## src/rtl/port_array_queue_pkg.sv

```systemverilog
// Shared definitions for the port-array queue: occupancy width, packed-slice
// offsets and the per-cycle handshake outcome encoding.
package port_array_pkg;

   typedef enum logic [1:0] {
      OP_IDLE = 2'b00,
      OP_DEQ  = 2'b01,
      OP_ENQ  = 2'b10,
      OP_BOTH = 2'b11
   } q_op_e;

   function automatic int calc_cw(input int n);
      return $clog2(n) + 1;
   endfunction

   function automatic int slice_off(input int i, input int w);
      return i * w;
   endfunction

endpackage

```

## src/rtl/port_array_queue_if.sv

```systemverilog
// Flattened val/rdy port-array bundle; master is the producer/consumer side,
// slave is the queue.
interface port_array_queue_if
   import port_array_pkg::*;
#(
   parameter int nports   = 2,
   parameter int nbits    = 32,
   parameter int nentries = 2
);
   localparam int cw = calc_cw(nentries);

   logic [nports-1:0]       enq_val;
   logic [nports-1:0]       enq_rdy;
   logic [nports*nbits-1:0] enq_msg;
   logic [nports-1:0]       deq_val;
   logic [nports-1:0]       deq_rdy;
   logic [nports*nbits-1:0] deq_msg;
   logic [nports*cw-1:0]    count;

   modport master (
      output enq_val, enq_msg, deq_rdy,
      input  enq_rdy, deq_val, deq_msg, count
   );

   modport slave (
      input  enq_val, enq_msg, deq_rdy,
      output enq_rdy, deq_val, deq_msg, count
   );

endinterface

```

## src/rtl/port_array_queue_chan.sv

```systemverilog
// Single-channel circular-buffer FIFO with val/rdy on both sides; no bypass,
// so a message becomes visible the cycle after it is enqueued.
module port_array_queue_chan
   import port_array_pkg::*;
#(
   parameter int  nbits    = 32,
   parameter int  nentries = 2,
   localparam int cw       = calc_cw(nentries),
   localparam int aw       = $clog2(nentries)
) (
   input  logic             clk,
   input  logic             reset,
   input  logic             enq_val,
   output logic             enq_rdy,
   input  logic [nbits-1:0] enq_msg,
   output logic             deq_val,
   input  logic             deq_rdy,
   output logic [nbits-1:0] deq_msg,
   output logic [cw-1:0]    count
);

   logic [nbits-1:0] mem_r [nentries];
   logic [aw-1:0]    enq_ptr_r;
   logic [aw-1:0]    deq_ptr_r;
   logic [cw-1:0]    count_r;
   logic             full_s;
   logic             empty_s;
   logic             enq_fire_s;
   logic             deq_fire_s;
   q_op_e            op_s;

   assign full_s     = (count_r == cw'(nentries));
   assign empty_s    = (count_r == {cw{1'b0}});
   assign enq_rdy    = !full_s && !reset;
   assign deq_val    = !empty_s;
   assign enq_fire_s = enq_val && enq_rdy;
   assign deq_fire_s = deq_val && deq_rdy;
   assign op_s       = q_op_e'({enq_fire_s, deq_fire_s});
   assign deq_msg    = mem_r[deq_ptr_r];
   assign count      = count_r;

   // Storage, pointers and occupancy; reset clears everything so the head reads 0.
   always_ff @(posedge clk or posedge reset) begin
      if (reset) begin
         for (int k = 0; k < nentries; k++) begin
            mem_r[k] <= {nbits{1'b0}};
         end
         enq_ptr_r <= {aw{1'b0}};
         deq_ptr_r <= {aw{1'b0}};
         count_r   <= {cw{1'b0}};
      end else begin
         if (enq_fire_s) begin
            mem_r[enq_ptr_r] <= enq_msg;
            enq_ptr_r        <= enq_ptr_r + aw'(1);
         end
         if (deq_fire_s) begin
            deq_ptr_r <= deq_ptr_r + aw'(1);
         end
         case (op_s)
            OP_ENQ:  count_r <= count_r + cw'(1);
            OP_DEQ:  count_r <= count_r - cw'(1);
            default: count_r <= count_r;
         endcase
      end
   end

endmodule

```

## src/rtl/port_array_queue.sv

```systemverilog
// Array of independent per-channel FIFOs between flattened val/rdy port arrays;
// channel i occupies slice i of every packed bus.
module port_array_queue
   import port_array_pkg::*;
#(
   parameter int  nports   = 2,
   parameter int  nbits    = 32,
   parameter int  nentries = 2,
   localparam int cw       = calc_cw(nentries)
) (
   input logic               clk,
   input logic               reset,
   port_array_queue_if.slave q
);

   for (genvar i = 0; i < nports; i++) begin : g_chan
      port_array_queue_chan #(
         .nbits    (nbits),
         .nentries (nentries)
      ) u_chan (
         .clk     (clk),
         .reset   (reset),
         .enq_val (q.enq_val[i]),
         .enq_rdy (q.enq_rdy[i]),
         .enq_msg (q.enq_msg[slice_off(i, nbits) +: nbits]),
         .deq_val (q.deq_val[i]),
         .deq_rdy (q.deq_rdy[i]),
         .deq_msg (q.deq_msg[slice_off(i, nbits) +: nbits]),
         .count   (q.count[slice_off(i, cw) +: cw])
      );
   end

endmodule

```

## src/flat_wrapper.sv

```systemverilog
// flat-port wrapper written by rule: the top's interface ports become plain ports
module port_array_queue_flat import port_array_pkg::*;
#(
   parameter int  nports   = 2,
   parameter int  nbits    = 32,
   parameter int  nentries = 2,
   localparam int cw       = calc_cw(nentries)
)
  (clk, reset, q_enq_val, q_enq_msg, q_deq_rdy, q_enq_rdy, q_deq_val, q_deq_msg, q_count);
  port_array_queue_if #(.nports(nports), .nbits(nbits), .nentries(nentries)) q_i ();
  input logic clk;
  input logic reset;
  input wire logic [$bits(q_i.enq_val)-1:0] q_enq_val;
  input wire logic [$bits(q_i.enq_msg)-1:0] q_enq_msg;
  input wire logic [$bits(q_i.deq_rdy)-1:0] q_deq_rdy;
  output wire logic [$bits(q_i.enq_rdy)-1:0] q_enq_rdy;
  output wire logic [$bits(q_i.deq_val)-1:0] q_deq_val;
  output wire logic [$bits(q_i.deq_msg)-1:0] q_deq_msg;
  output wire logic [$bits(q_i.count)-1:0] q_count;
  assign q_i.enq_val = q_enq_val;
  assign q_i.enq_msg = q_enq_msg;
  assign q_i.deq_rdy = q_deq_rdy;
  assign q_enq_rdy = q_i.enq_rdy;
  assign q_deq_val = q_i.deq_val;
  assign q_deq_msg = q_i.deq_msg;
  assign q_count = q_i.count;
  port_array_queue #(.nports(nports), .nbits(nbits), .nentries(nentries)) u_core (.clk(clk), .reset(reset), .q(q_i));
endmodule
```

## config.mk

```make
export PLATFORM = asap7
export DESIGN_NAME = port_array_queue_flat
export DESIGN_NICKNAME = d
export VERILOG_FILES = /design/src/rtl/port_array_queue_pkg.sv /design/src/rtl/port_array_queue_if.sv /design/src/rtl/port_array_queue_chan.sv /design/src/rtl/port_array_queue.sv /design/src/flat_wrapper.sv
export SDC_FILE = /design/constraint.sdc
export NUM_CORES = 1
export LEC_CHECK = 0
export ABC_CLOCK_PERIOD_IN_PS = 250
export BUFFER_PORTS_ARGS = -buffer_cell BUFx2_ASAP7_75t_R
export CAP_MARGIN = 20
export CELL_PAD_IN_SITES_DETAIL_PLACEMENT = 1
export CELL_PAD_IN_SITES_GLOBAL_PLACEMENT = 2
export CORE_MARGIN = 2
export CORE_UTILIZATION = 34
export CORNER = BC
export CTS_BUF_LIST = BUFx16f_ASAP7_75t_R
export CTS_CLUSTER_DIAMETER = 15
export DETAILED_ROUTE_END_ITERATION = 8
export PLACE_DENSITY_LB_ADDON = 0.1
export SLEW_MARGIN = 20
export SYNTH_ARGS = -nofsm -noshare
export SYNTH_HDL_FRONTEND = slang
export SYNTH_SLANG_ARGS = --single-unit
export TNS_END_PERCENT = 100
```

## constraint.sdc

```tcl
# times in ps, capacitances in fF
create_clock -name clk -period 250 [get_ports clk]
set_input_delay 50 -clock clk [delete_from_list [all_inputs] [get_ports clk]]
set_output_delay 50 -clock clk [all_outputs]
set_load 1 [all_outputs]
```

; ---- Word-level counts from Yosys, hierarchy flattened
; Index checks and enable logic that the tools add are counted.
[classes]
add_sub_neg = 8
magnitude_cmp = 6
n_eq_ne = 6
muxes = 14
bitwise = 4
reduce_logical = 17
[ops]
columns = op, count
row1 = 32-bit 2-to-1 mux, 8
row2 = 64-bit bitwise mux, 2
row3 = 32-bit demux with 1-bit select, 2
row4 = 2-bit == test (second input constant), 4
row5 = 2-bit greater-or-equal comparator (second input constant), 4
row6 = 1-bit logical AND, 8
row7 = 1-bit inverter with 2-bit output, 4
row8 = 2-bit case mux with 2 select lines, 2
row9 = 1-bit zero test, 5
row10 = 1-bit adder (second input constant), 4
row11 = 2-bit by 1-bit adder with 2-bit output (second input constant), 2
row12 = 2-bit by 1-bit == test with 1-bit output (second input constant), 2
row13 = 2-bit zero test, 2
row14 = 2-bit by 1-bit < comparator with 1-bit output (second input constant), 2
row15 = 2-bit nonzero test, 2
row16 = 2-bit by 1-bit subtractor with 2-bit output (second input constant), 2
[totals]
ff_bits = 136
output_inout_bits = 72

; ---- Longest topological paths before layout
; Gate-level depths: netlist of the first run.
[depth]
ltp_word = 6
ltp_mapped = 6
ltp_nobuf = 4

; ---- Cells and area by module
; From an unflattened synthesis of the first run, not the netlist that was laid out.
[hier_totals]
hier_cells = 752
hier_area_um2 = 102.906
[by_module_without_submodules]
columns = mod, n_inst, cells_per_inst, area_per_inst_um2
row1 = port_array_queue_chan, 2, 376, 51.453

; ---- Worst setup path before layout of the first run
; No wires, ideal clock.
[synth_timing]
kind = input to register
startpoint = in reset
endpoint = reg u_core.g_chan[0].u_chan.mem_r[0] in the netlist's numbering
arrival_ps = 244.7
setup_slack_ps = -9.4
stages = 5
n_path_buf = 1
cell_sequence = INVx4 OA211x2 NAND2x1 BUFx3 OA21x2
[synth_between]
elab_chain_len = 3
[synth_lines]
columns = item, line_no
row1 = start: declaration, flat_wrapper.sv:12  ; input logic reset;
row2 = 1-bit zero test (no line), --
row3 = 1-bit logical AND, port_array_queue_chan.sv:34  ; assign enq_rdy = !full_s && !reset;
row4 = 1-bit logical AND, port_array_queue_chan.sv:36  ; assign enq_fire_s = enq_val && enq_rdy;
row5 = end signal: indexed assignment, port_array_queue_chan.sv:46  ; mem_r[k] <= {nbits{1'b0}};
row6 = end signal: indexed assignment, port_array_queue_chan.sv:53  ; mem_r[enq_ptr_r] <= enq_msg;
row7 = end: declaration, port_array_queue_chan.sv:22  ; logic [nbits-1:0] mem_r [nentries];
; Every way passes these cells.
; A chain may end at the register's enable or synchronous reset.

; ---- Worst setup path in the final report of the first run
[layout_timing]
startpoint = reg u_core.g_chan[1].u_chan.deq_ptr_r
endpoint = out q_deq_msg[60]
[layout_between]
elab_chain_len = 4
[layout_lines]
columns = item, line_no
row1 = start: declaration, port_array_queue_chan.sv:24  ; logic [aw-1:0] deq_ptr_r;
row2 = start signal: assignment, port_array_queue_chan.sv:49  ; deq_ptr_r <= {aw{1'b0}};
row3 = start signal: assignment, port_array_queue_chan.sv:57  ; deq_ptr_r <= deq_ptr_r + aw'(1);
row4 = 1-bit inverter with 2-bit output (not written as such), port_array_queue_chan.sv:39  ; assign deq_msg = mem_r[deq_ptr_r];
row5 = 32-bit 2-to-1 mux (not written as such) (3 in series), port_array_queue_chan.sv:39
row6 = end: declaration, flat_wrapper.sv:18  ; output wire logic [$bits(q_i.deq_msg)-1:0] q_deq_msg;
; Every way passes these cells. The select of a mux whose other input is x is not followed.

==> results of run 1 <==
layout make-up:
type / count / area, um2
multi-input cells: 420 / 40.1
repair buffers: 165 / 12.7
fillers: 1964 / 168
flip-flops and latches: 136 / 51.6
well taps: 126 / 3.67
clock buffers: 17 / 5.45
inverters: 138 / 6.12
tie cells: 136 / 5.95
clock inverters: 14 / 0.875
worst min path at each step:
stage               cells after the start                           endpoint  slack, ps
global route                            2  u_core.g_chan[0].u_chan.mem_r[30]         14
CTS                                     2  u_core.g_chan[0].u_chan.mem_r[30]          9
finish                                  2  u_core.g_chan[0].u_chan.mem_r[30]         16
global placement                        3   u_core.g_chan[0].u_chan.mem_r[2]         56
detailed placement                      1   u_core.g_chan[1].u_chan.count[0]         56
floorplan                               1   u_core.g_chan[1].u_chan.count[0]         53
stage by stage:
stage / util [%] / instances
floorplan: - / 888
global placement: 40.7 / 1120
detailed placement: 40.7 / 1120
CTS: 42.9 / 1152
global route: 42.9 / 1152
finish: 42.9 / 1152
metal layers:
metal	track usage [%]	wire length, um	part of all wire, %	vias up
M1	-	-	-	2806
M2	14.2	979	38	4097
M3	14.4	1290	50	292
M4	2.78	191	7.5	105
M5	2.12	101	3.9	0
M6	0	0	0	0
M7	0	0	0	-
critical path, cell delays in order, from the launching register on:
cell         delay [ps]
DFFASRHQNx1          45
BUFx10               29
NAND2x1              20
OA21x2               18
BUFx2                14
sequential cells by signal, summed over array words and instances (netlist names):
signal and count:
u_core.g_chan.u_chan.mem_r 128, u_core.g_chan.u_chan.enq_ptr_r 2, u_core.g_chan.u_chan.deq_ptr_r 2, u_core.g_chan.u_chan.count 4
cell families (layout without fill, tap and decap cells):
family          after synthesis  count (layout)  share of synthesized area (%)
simple gates                 84              84                           7.14
compound gates              332             332                           31.1
flops                       136             136                           50.0
other cells                   1             136                         0.0424
xor+xnor                      4               4                          0.623
buf+inv                     196             334                           11.0
what timing repair did:
action | 4_1_cts | 5_1_grt
resized for setup | 0 | 3
hold buffers | 1 | 0
endpoints found under the hold margin | 3 | 0
endpoints found under the setup margin | 0 | 8
synthesized netlist by cell type:
cell type	number	area (um2)
AND2x2	3	0.262
AND3x1	4	0.350
AND4x1	1	0.102
AO21x1	133	11.6
AO221x1	1	0.146
AO32x1	2	0.233
BUFx2	34	2.48
BUFx3	12	1.05
BUFx6f	12	1.75
DFFASRHQNx1	136	51.6
INVx1	135	5.90
INVx2	2	0.117
INVx4	1	0.0875
NAND2x1	71	6.21
NOR2x1	2	0.175
OA211x2	3	0.350
OA21x2	193	19.7
OR2x2	2	0.175
OR3x1	1	0.0875
TIEHIx1	1	0.0437
XNOR2x2	4	0.642
power by group through the flow:
stage          clock network (W)  logic [W]  registers [W]
6_report                 0.00102    0.00249        0.00168
5_1_grt                  0.00107    0.00265        0.00170
4_1_cts                  0.00104    0.00254        0.00168
3_5_place_dp                   0    0.00253        0.00170
3_3_place_gp                   0    0.00252        0.00169
2_1_floorplan                  0    0.00200        0.00166
==> flow_summary.toml, run 1 <==
[route]
via_per_inst = 6.34
vias = 7300
drt_drc_violations_left = 0
drtAntennaViolNets = 0
routed_wl_um = 2560
drt-pass1-iter-count = 4
drt_iter0_markers = 143
routedWlPerCell_um = 2.22

[power]
peakVddDrop_v = 0.0102
clock_power_share_pct = 19.7
p_sw_w = 0.00170
p_seq_share_pct = 32.3
switching_share_pct = 32.8
power_density_nw_per_um2 = 41100
power_w = 0.00520
p_leak_nw = 60.3
combPwrFrac_pct = 48.0
p_int_w = 0.00349

[timing]
clock_skew_ps = 5.45
layout_min_cycle_time_ps = 240
rsz0062_at_grt = "false"
hold_ws_ps = 16.5
slew_headroom_pct = 41.8
finalSetupViolCount = 0
slew_violations = 0
tightest_slew_ps = 186
max_freq_mhz = 4160
fin_crit_sh_pct = 96.2
setup_tns_ps = 0
finalHoldViolations = 0
fin_ws_ps = 9.58

[final_layout]
stdcell_area_um2 = 126
final_common_cell = "OA21x2"
area_delta_synth_final_pct = 22.7
final_cell_mix = "OA21x2, BUFx2, INVx1"
diodes = 0
layout-drive-gt1-share_pct = 39.2
layout.nets = 1084

[die]
die_y_um = 21.4
coreArea_um2 = 295
start_util_pct = 35.0
dieArea_um2 = 458
rows = 63
io_pins = 142
die_w_um = 21.4

[clock_network]
clockBufferDepth = 2
clk_latency_ps = 48
cts.clk_slew.worst_paths_ps = 11
cts_made_buffers = 17
cts_tree = "built"
postCtsSetupRepairBufs = 0
numClockSinks = 136
root_buffer = "BUFx16f"
htreeDepth = 4

[critical_path]
critPathLaunch = "u_core.g_chan[1].u_chan.deq_ptr_r"
start_kind = "flop"
worstSetupPathType = "flop to output pin"
timing.rr.end = "u_core.g_chan[1].u_chan.mem_r[54]"
endpoint_kind = "output pin"
r2r_slack_ps = 39
r2r_start = "u_core.g_chan[1].u_chan.count[0]"
critPathCapture = "q_deq_msg[60]"
path_max_fanout = 53
required_ps = 200
r2r_cells = 5
cp.arrival_ps = 190

[synth]
ys_ff_latch = 136
avgSynthCellArea_um2 = 0.137
synth_cells = 753
yosysSeqAreaShare_pct = 50.0
syn_area_um2 = 103
yosys_warnings = 1
synth.distinct_cells = 21

[grt]
grt_use_total_pct = 6.87
grt_pass1_vias = 7240
grt_pass1_wl_um = 3990
grt_max_degree = 63
grt_remaining_overflow = 0

[placed_design]
portBuffers = 141
pre_cts_ws_ps = 36.9
dp_hpwl_um = 1740
gp_congestion = 0.512
post_dp_cell_area_um2 = 120

[run_status]
outcome = "completed"

[run]
maxCapViolations = 0

[hold_path]
hold_class = "primary input to flop"
hold_start = "q_enq_msg[30]"
Power figures use the tool's default switching activity.
==> run 2: changes to the inputs <==
--- a/config.mk
+++ b/config.mk
@@ -13,7 +13,6 @@
 export CORE_MARGIN = 2
 export CORE_UTILIZATION = 34
 export CORNER = BC
-export CTS_BUF_LIST = BUFx16f_ASAP7_75t_R
 export CTS_CLUSTER_DIAMETER = 15
 export DETAILED_ROUTE_END_ITERATION = 8
 export PLACE_DENSITY_LB_ADDON = 0.1
==> flow_summary.toml, run 2 (same netlist as run 1, synthesis figures left out) <==
[timing]
layout_min_cycle_time_ps = 244
tightest_slew_ps = 145
finalHoldViolations = 0
rsz0062_at_grt = "true"
slew_violations = 0
clock_skew_ps = 3.81
fin_crit_sh_pct = 97.5
max_freq_mhz = 4100
slew_headroom_pct = 54.7
finalSetupViolCount = 0

[critical_path]
endpoint_kind = "output pin"
cpPeakStageDelay_ps = 38
start_kind = "flop"
cp_cell_sequence = "BUFx3 -> BUFx4f -> NAND2x1 -> OA21x2 -> BUFx2"
path_max_fanout = 13
cp.arrival_ps = 194
worstSetupPathType = "flop to output pin"
required_ps = 200
cp_slowest_cell = "DFFASRHQNx1"

[final_layout]
multi_input_area_um2 = 41.0
final_cell_mix = "OA21x2, BUFx2, DFFASRHQNx1, TIEHIx1, INVx1"
layout.nets = 1126
nFillCells = 1984
final_common_cell = "OA21x2"
seqCellArea_um2 = 51.6
layout-drive-gt1-share_pct = 43.3
stdcell_area_um2 = 130
area_delta_synth_final_pct = 26.3
largest_reg_flops = 128
diodes = 0
regMostFlops = "u_core.g_chan.u_chan.mem_r"

[power]
p_leak_nw = 62.9
power_w = 0.00521
peakVddDrop_v = 0.00865
power_density_nw_per_um2 = 40000

[grt]
grt_pass1_wl_um = 4080
grt_max_degree = 63
grt_remaining_overflow = 0
grt_use_total_pct = 7.07
grt_pass1_vias = 7347

[placed_design]
gp_congestion = 0.512
dp_hpwl_um = 1740
post_dp_cell_area_um2 = 120
portBuffers = 141

[die]
die_w_um = 21.4
start_util_pct = 35.0
rows = 63
coreArea_um2 = 295
io_pins = 142
die_y_um = 21.4
dieArea_um2 = 458

[run]
maxCapViolations = 0

[clock_network]
root_buffer = "BUFx4"
numClockSinks = 136
cts_made_buffers = 17
clockBufferDepth = 2
clk_latency_ps = 62
htreeDepth = 4
cts.clk_slew.worst_paths_ps = 13
cts_tree = "built"

[route]
routedWlPerCell_um = 2.24
drt_iter0_markers = 154
via_per_inst = 6.33
vias = 7560
drt_drc_violations_left = 0
drtAntennaViolNets = 0
drt-pass1-iter-count = 4
routed_wl_um = 2670

[run_status]
outcome = "completed"

[hold_path]
hold_class = "primary input to flop"
==> run 2: cell types whose count changed in the layout (fill, tap and decap cells not counted), moves of 4 or more <==
cell,before,now
BUFx8,0,4
BUFx10,1,17
NAND2x2,1,16
NAND2x1,70,55
BUFx16f,17,1
BUFx2,142,180
INVx2,8,2
==> run 2: report_power, final <==
group | total [W] | switching, W | internal, W
registers | 0.00168 | 0.000232 | 0.00145
clock network | 0.000871 | 0.000334 | 0.000536
logic | 0.00265 | 0.00116 | 0.00149
total | 0.00521 | 0.00172 | 0.00348
==> run 2: critical path: cells and delay by family, from the launching register on <==
family | cells | cell delay (ps)
and+or+nand+nor | 1 | 12
DFF | 1 | 38
AOI/OAI and AO/OA | 1 | 18
buffers and inverters | 3 | 60
==> run 2: final cells by class <==
cell class,instances,area share (%)
clock buffer,26,3.70
timing repair buffer,207,12.8
multi-input combinational,420,31.5
clock inverter,5,0.302
tap,126,2.82
sequential,136,39.6
tie,136,4.57
inverter,138,4.70
==> run 2: worst paths after layout <==
kind	startpoint	end	slack [ps]	cells after the start
worst max register to register	u_core.g_chan[1].u_chan.count[0]	u_core.g_chan[1].u_chan.mem_r[62]	41	5
max in group asynchronous	reset	u_core.g_chan[1].u_chan.mem_r[57]	105	5
worst min register to register	u_core.g_chan[1].u_chan.count[0]	u_core.g_chan[1].u_chan.count[0]	57	1
min in group asynchronous	reset	u_core.g_chan[0].u_chan.count[0]	5	3
worst min-delay path	q_enq_msg[63]	u_core.g_chan[1].u_chan.mem_r[31]	3	2
worst max-delay path	u_core.g_chan[1].u_chan.deq_ptr_r	q_deq_msg[33]	6	5
==> run 2: layer usage <==
metal	vias to the layer above	wire (um)	global-route usage, %
M4	97	185	2.77
M1	2890	-	-
M7	-	0	0
M2	4287	1030	14.6
M3	286	1360	15.0
M6	0	0	0
M5	0	94	2.01
==> run 2: stage by stage <==
step / hold slack, ps / cells / util, % / TNS (ps) / setup WS (ps)
2_1_floorplan: 52.8 / 888 / - / 0 / 9.67
3_3_place_gp: 56.1 / 1120 / 40.7 / 0 / 35.6
3_5_place_dp: 56.0 / 1120 / 40.7 / 0 / 36.9
4_1_cts: 0.0305 / 1171 / 43.1 / 0 / 1.23
5_1_grt: 0.112 / 1194 / 44.2 / -12.2 / -2.33
6_report: 2.84 / 1194 / 44.2 / 0 / 6.33
==> run 2: timing repair <==
action	CTS	global route
setup buffers	3	0
hold endpoints to repair	24	34
resized for setup	9	25
pin swaps	0	11
gates cloned	3	1
setup endpoints to repair	34	33
hold buffers	14	22
==> run 3: changes to the inputs <==
--- a/config.mk
+++ b/config.mk
@@ -6,10 +6,10 @@
 export NUM_CORES = 1
 export LEC_CHECK = 0
 export ABC_CLOCK_PERIOD_IN_PS = 250
-export BUFFER_PORTS_ARGS = -buffer_cell BUFx2_ASAP7_75t_R
-export CAP_MARGIN = 20
+export BUFFER_PORTS_ARGS = -buffer_cell BUFx3_ASAP7_75t_R
 export CELL_PAD_IN_SITES_DETAIL_PLACEMENT = 1
 export CELL_PAD_IN_SITES_GLOBAL_PLACEMENT = 2
+export CORE_ASPECT_RATIO = 0.6
 export CORE_MARGIN = 2
 export CORE_UTILIZATION = 34
 export CORNER = BC
==> flow_summary.toml, run 3 (same netlist as run 1, synthesis figures left out) <==
[run_status]
outcome = "completed"

[run]
maxCapViolations = 0

[timing]
hold_ws_ps = 3.47
rsz0062_at_grt = "true"
slew_headroom_pct = 40.1
finalSetupViolCount = 0
max_freq_mhz = 4090
layout_min_cycle_time_ps = 245
fin_crit_sh_pct = 97.9
tightest_slew_ps = 192
clock_skew_ps = 5.62
slew_violations = 0
finalHoldViolations = 0
fin_ws_ps = 5.36

[placed_design]
dp_cells = 1095
dp_hpwl_um = 1770
gp_congestion = 0.537
pre_cts_ws_ps = 29.2
portBuffers = 141

[final_layout]
final_common_cell = "OA21x2"
final_cell_mix = "OA21x2, BUFx3, DFFASRHQNx1, TIEHIx1, INVx1"
final_cells = 1130
diodes = 0
layout.nets = 1092
area_delta_synth_final_pct = 26.2
layout-drive-gt1-share_pct = 40.8
final_util_pct = 43.9
largest_reg_flops = 128
regMostFlops = "u_core.g_chan.u_chan.mem_r"

[critical_path]
cp.arrival_ps = 195
required_ps = 200
path_common_cell = "BUFx3"
r2r_slack_ps = 30
timing.rr.end = "u_core.g_chan[0].u_chan.mem_r[50]"
r2r_cells = 5
start_kind = "flop"
critPathCapture = "q_deq_msg[63]"
path_depth = 5
r2r_start = "u_core.g_chan[0].u_chan.count[0]"
worstSetupPathType = "flop to output pin"
cp_slowest_cell = "DFFASRHQNx1"
cp_num_buf_inv = 3
endpoint_kind = "output pin"
cpLargestDelayFamily = "buffers and inverters"
cpPeakStageDelay_ps = 38
critPathLaunch = "u_core.g_chan[1].u_chan.deq_ptr_r"
path_max_fanout = 23
cp_cell_sequence = "BUFx3 -> BUFx4f -> NAND2x1 -> OA21x2 -> BUFx3"

[route]
routed_wl_um = 2640
drtAntennaViolNets = 0
routedWlPerCell_um = 2.33
via_per_inst = 6.58
drt_iter0_markers = 126
wl_m4_um = 234
top_layer = "M5"
drt-m2-wl_um = 1110
drt-pass1-iter-count = 4
drt_drc_violations_left = 0
vias = 7440
wl_m3_um = 1160

[die]
io_pins = 142
coreArea_um2 = 296
start_util_pct = 34.8
die_y_um = 17.5
die_w_um = 26.5
dieArea_um2 = 463
rows = 49

[power]
power_w = 0.00557
power_density_nw_per_um2 = 42900
p_leak_nw = 66.0
peakVddDrop_v = 0.00868

[grt]
grt_remaining_overflow = 0
grt_pass1_vias = 6949
grt_max_degree = 65
grt_use_total_pct = 6.90
grt_pass1_wl_um = 3970

[hold_path]
hold_class = "primary input to flop"
whs_path_depth = 2

[clock_network]
root_buffer = "BUFx8"
cts_tree = "built"
clockBufferDepth = 2
numClockSinks = 136
cts_made_buffers = 17
htreeDepth = 4
clk_latency_ps = 61
cts.clk_slew.worst_paths_ps = 10
[run 3: power by group]
group | total, W | switching, W | internal, W
Clock | 0.00118 | 0.000366 | 0.000811
Combinational | 0.00272 | 0.00116 | 0.00156
Sequential | 0.00168 | 0.000223 | 0.00146
Total | 0.00557 | 0.00174 | 0.00383
[run 3: metal layers]
layer,vias up,GRT usage (%)
M1,2820,-
M2,4169,15.7
M3,335,12.5
M4,116,3.44
M5,0,2.36
M6,0,0
M7,-,0
[run 3: area by class of cell]
cell class,count,area (um2)
flip-flops and latches,136,51.6
well taps,98,2.86
clock buffers,29,7.28
inverters,138,6.12
repair buffers,173,15.6
fillers,1937,166
tie cells,136,5.95
multi-input cells,420,40.7
[run 3: worst reg2reg max path, stage delays in order, from the launching register on]
cell         delay [ps]
DFFASRHQNx1          55
INVx2                16
OA211x2              30
BUFx3                37
AO21x1               49
OA21x2               16
[run 3: repair_timing]
action                                  in CTS  in global routing
pin swaps                                    0                  5
hold endpoints to repair                    14                  0
endpoints found under the setup margin      30                 28
hold buffers                                 1                  0
setup buffers                                2                  1
gates resized for setup                      0                 17
gates cloned                                 0                  2
[run 3: how the worst min path moves through the flow]
stage	slack [ps]	from	endpoint
global route	0.4	q_enq_msg[7]	u_core.g_chan[0].u_chan.mem_r[7]
global placement	55	u_core.g_chan[1].u_chan.count[0]	u_core.g_chan[1].u_chan.count[0]
detailed placement	55	u_core.g_chan[1].u_chan.count[0]	u_core.g_chan[1].u_chan.count[0]
CTS	0.7	q_enq_msg[59]	u_core.g_chan[1].u_chan.mem_r[59]
floorplan	53	u_core.g_chan[1].u_chan.count[0]	u_core.g_chan[1].u_chan.count[0]
finish	3	q_enq_msg[7]	u_core.g_chan[0].u_chan.mem_r[7]
[run 3: through the flow]
stage	cell area (um2)	setup TNS (ps)
after floorplan	109	0
after global placement	121	0
after detailed placement	121	0
after CTS	129	0
after global routing	130	-13.4
final	130	0
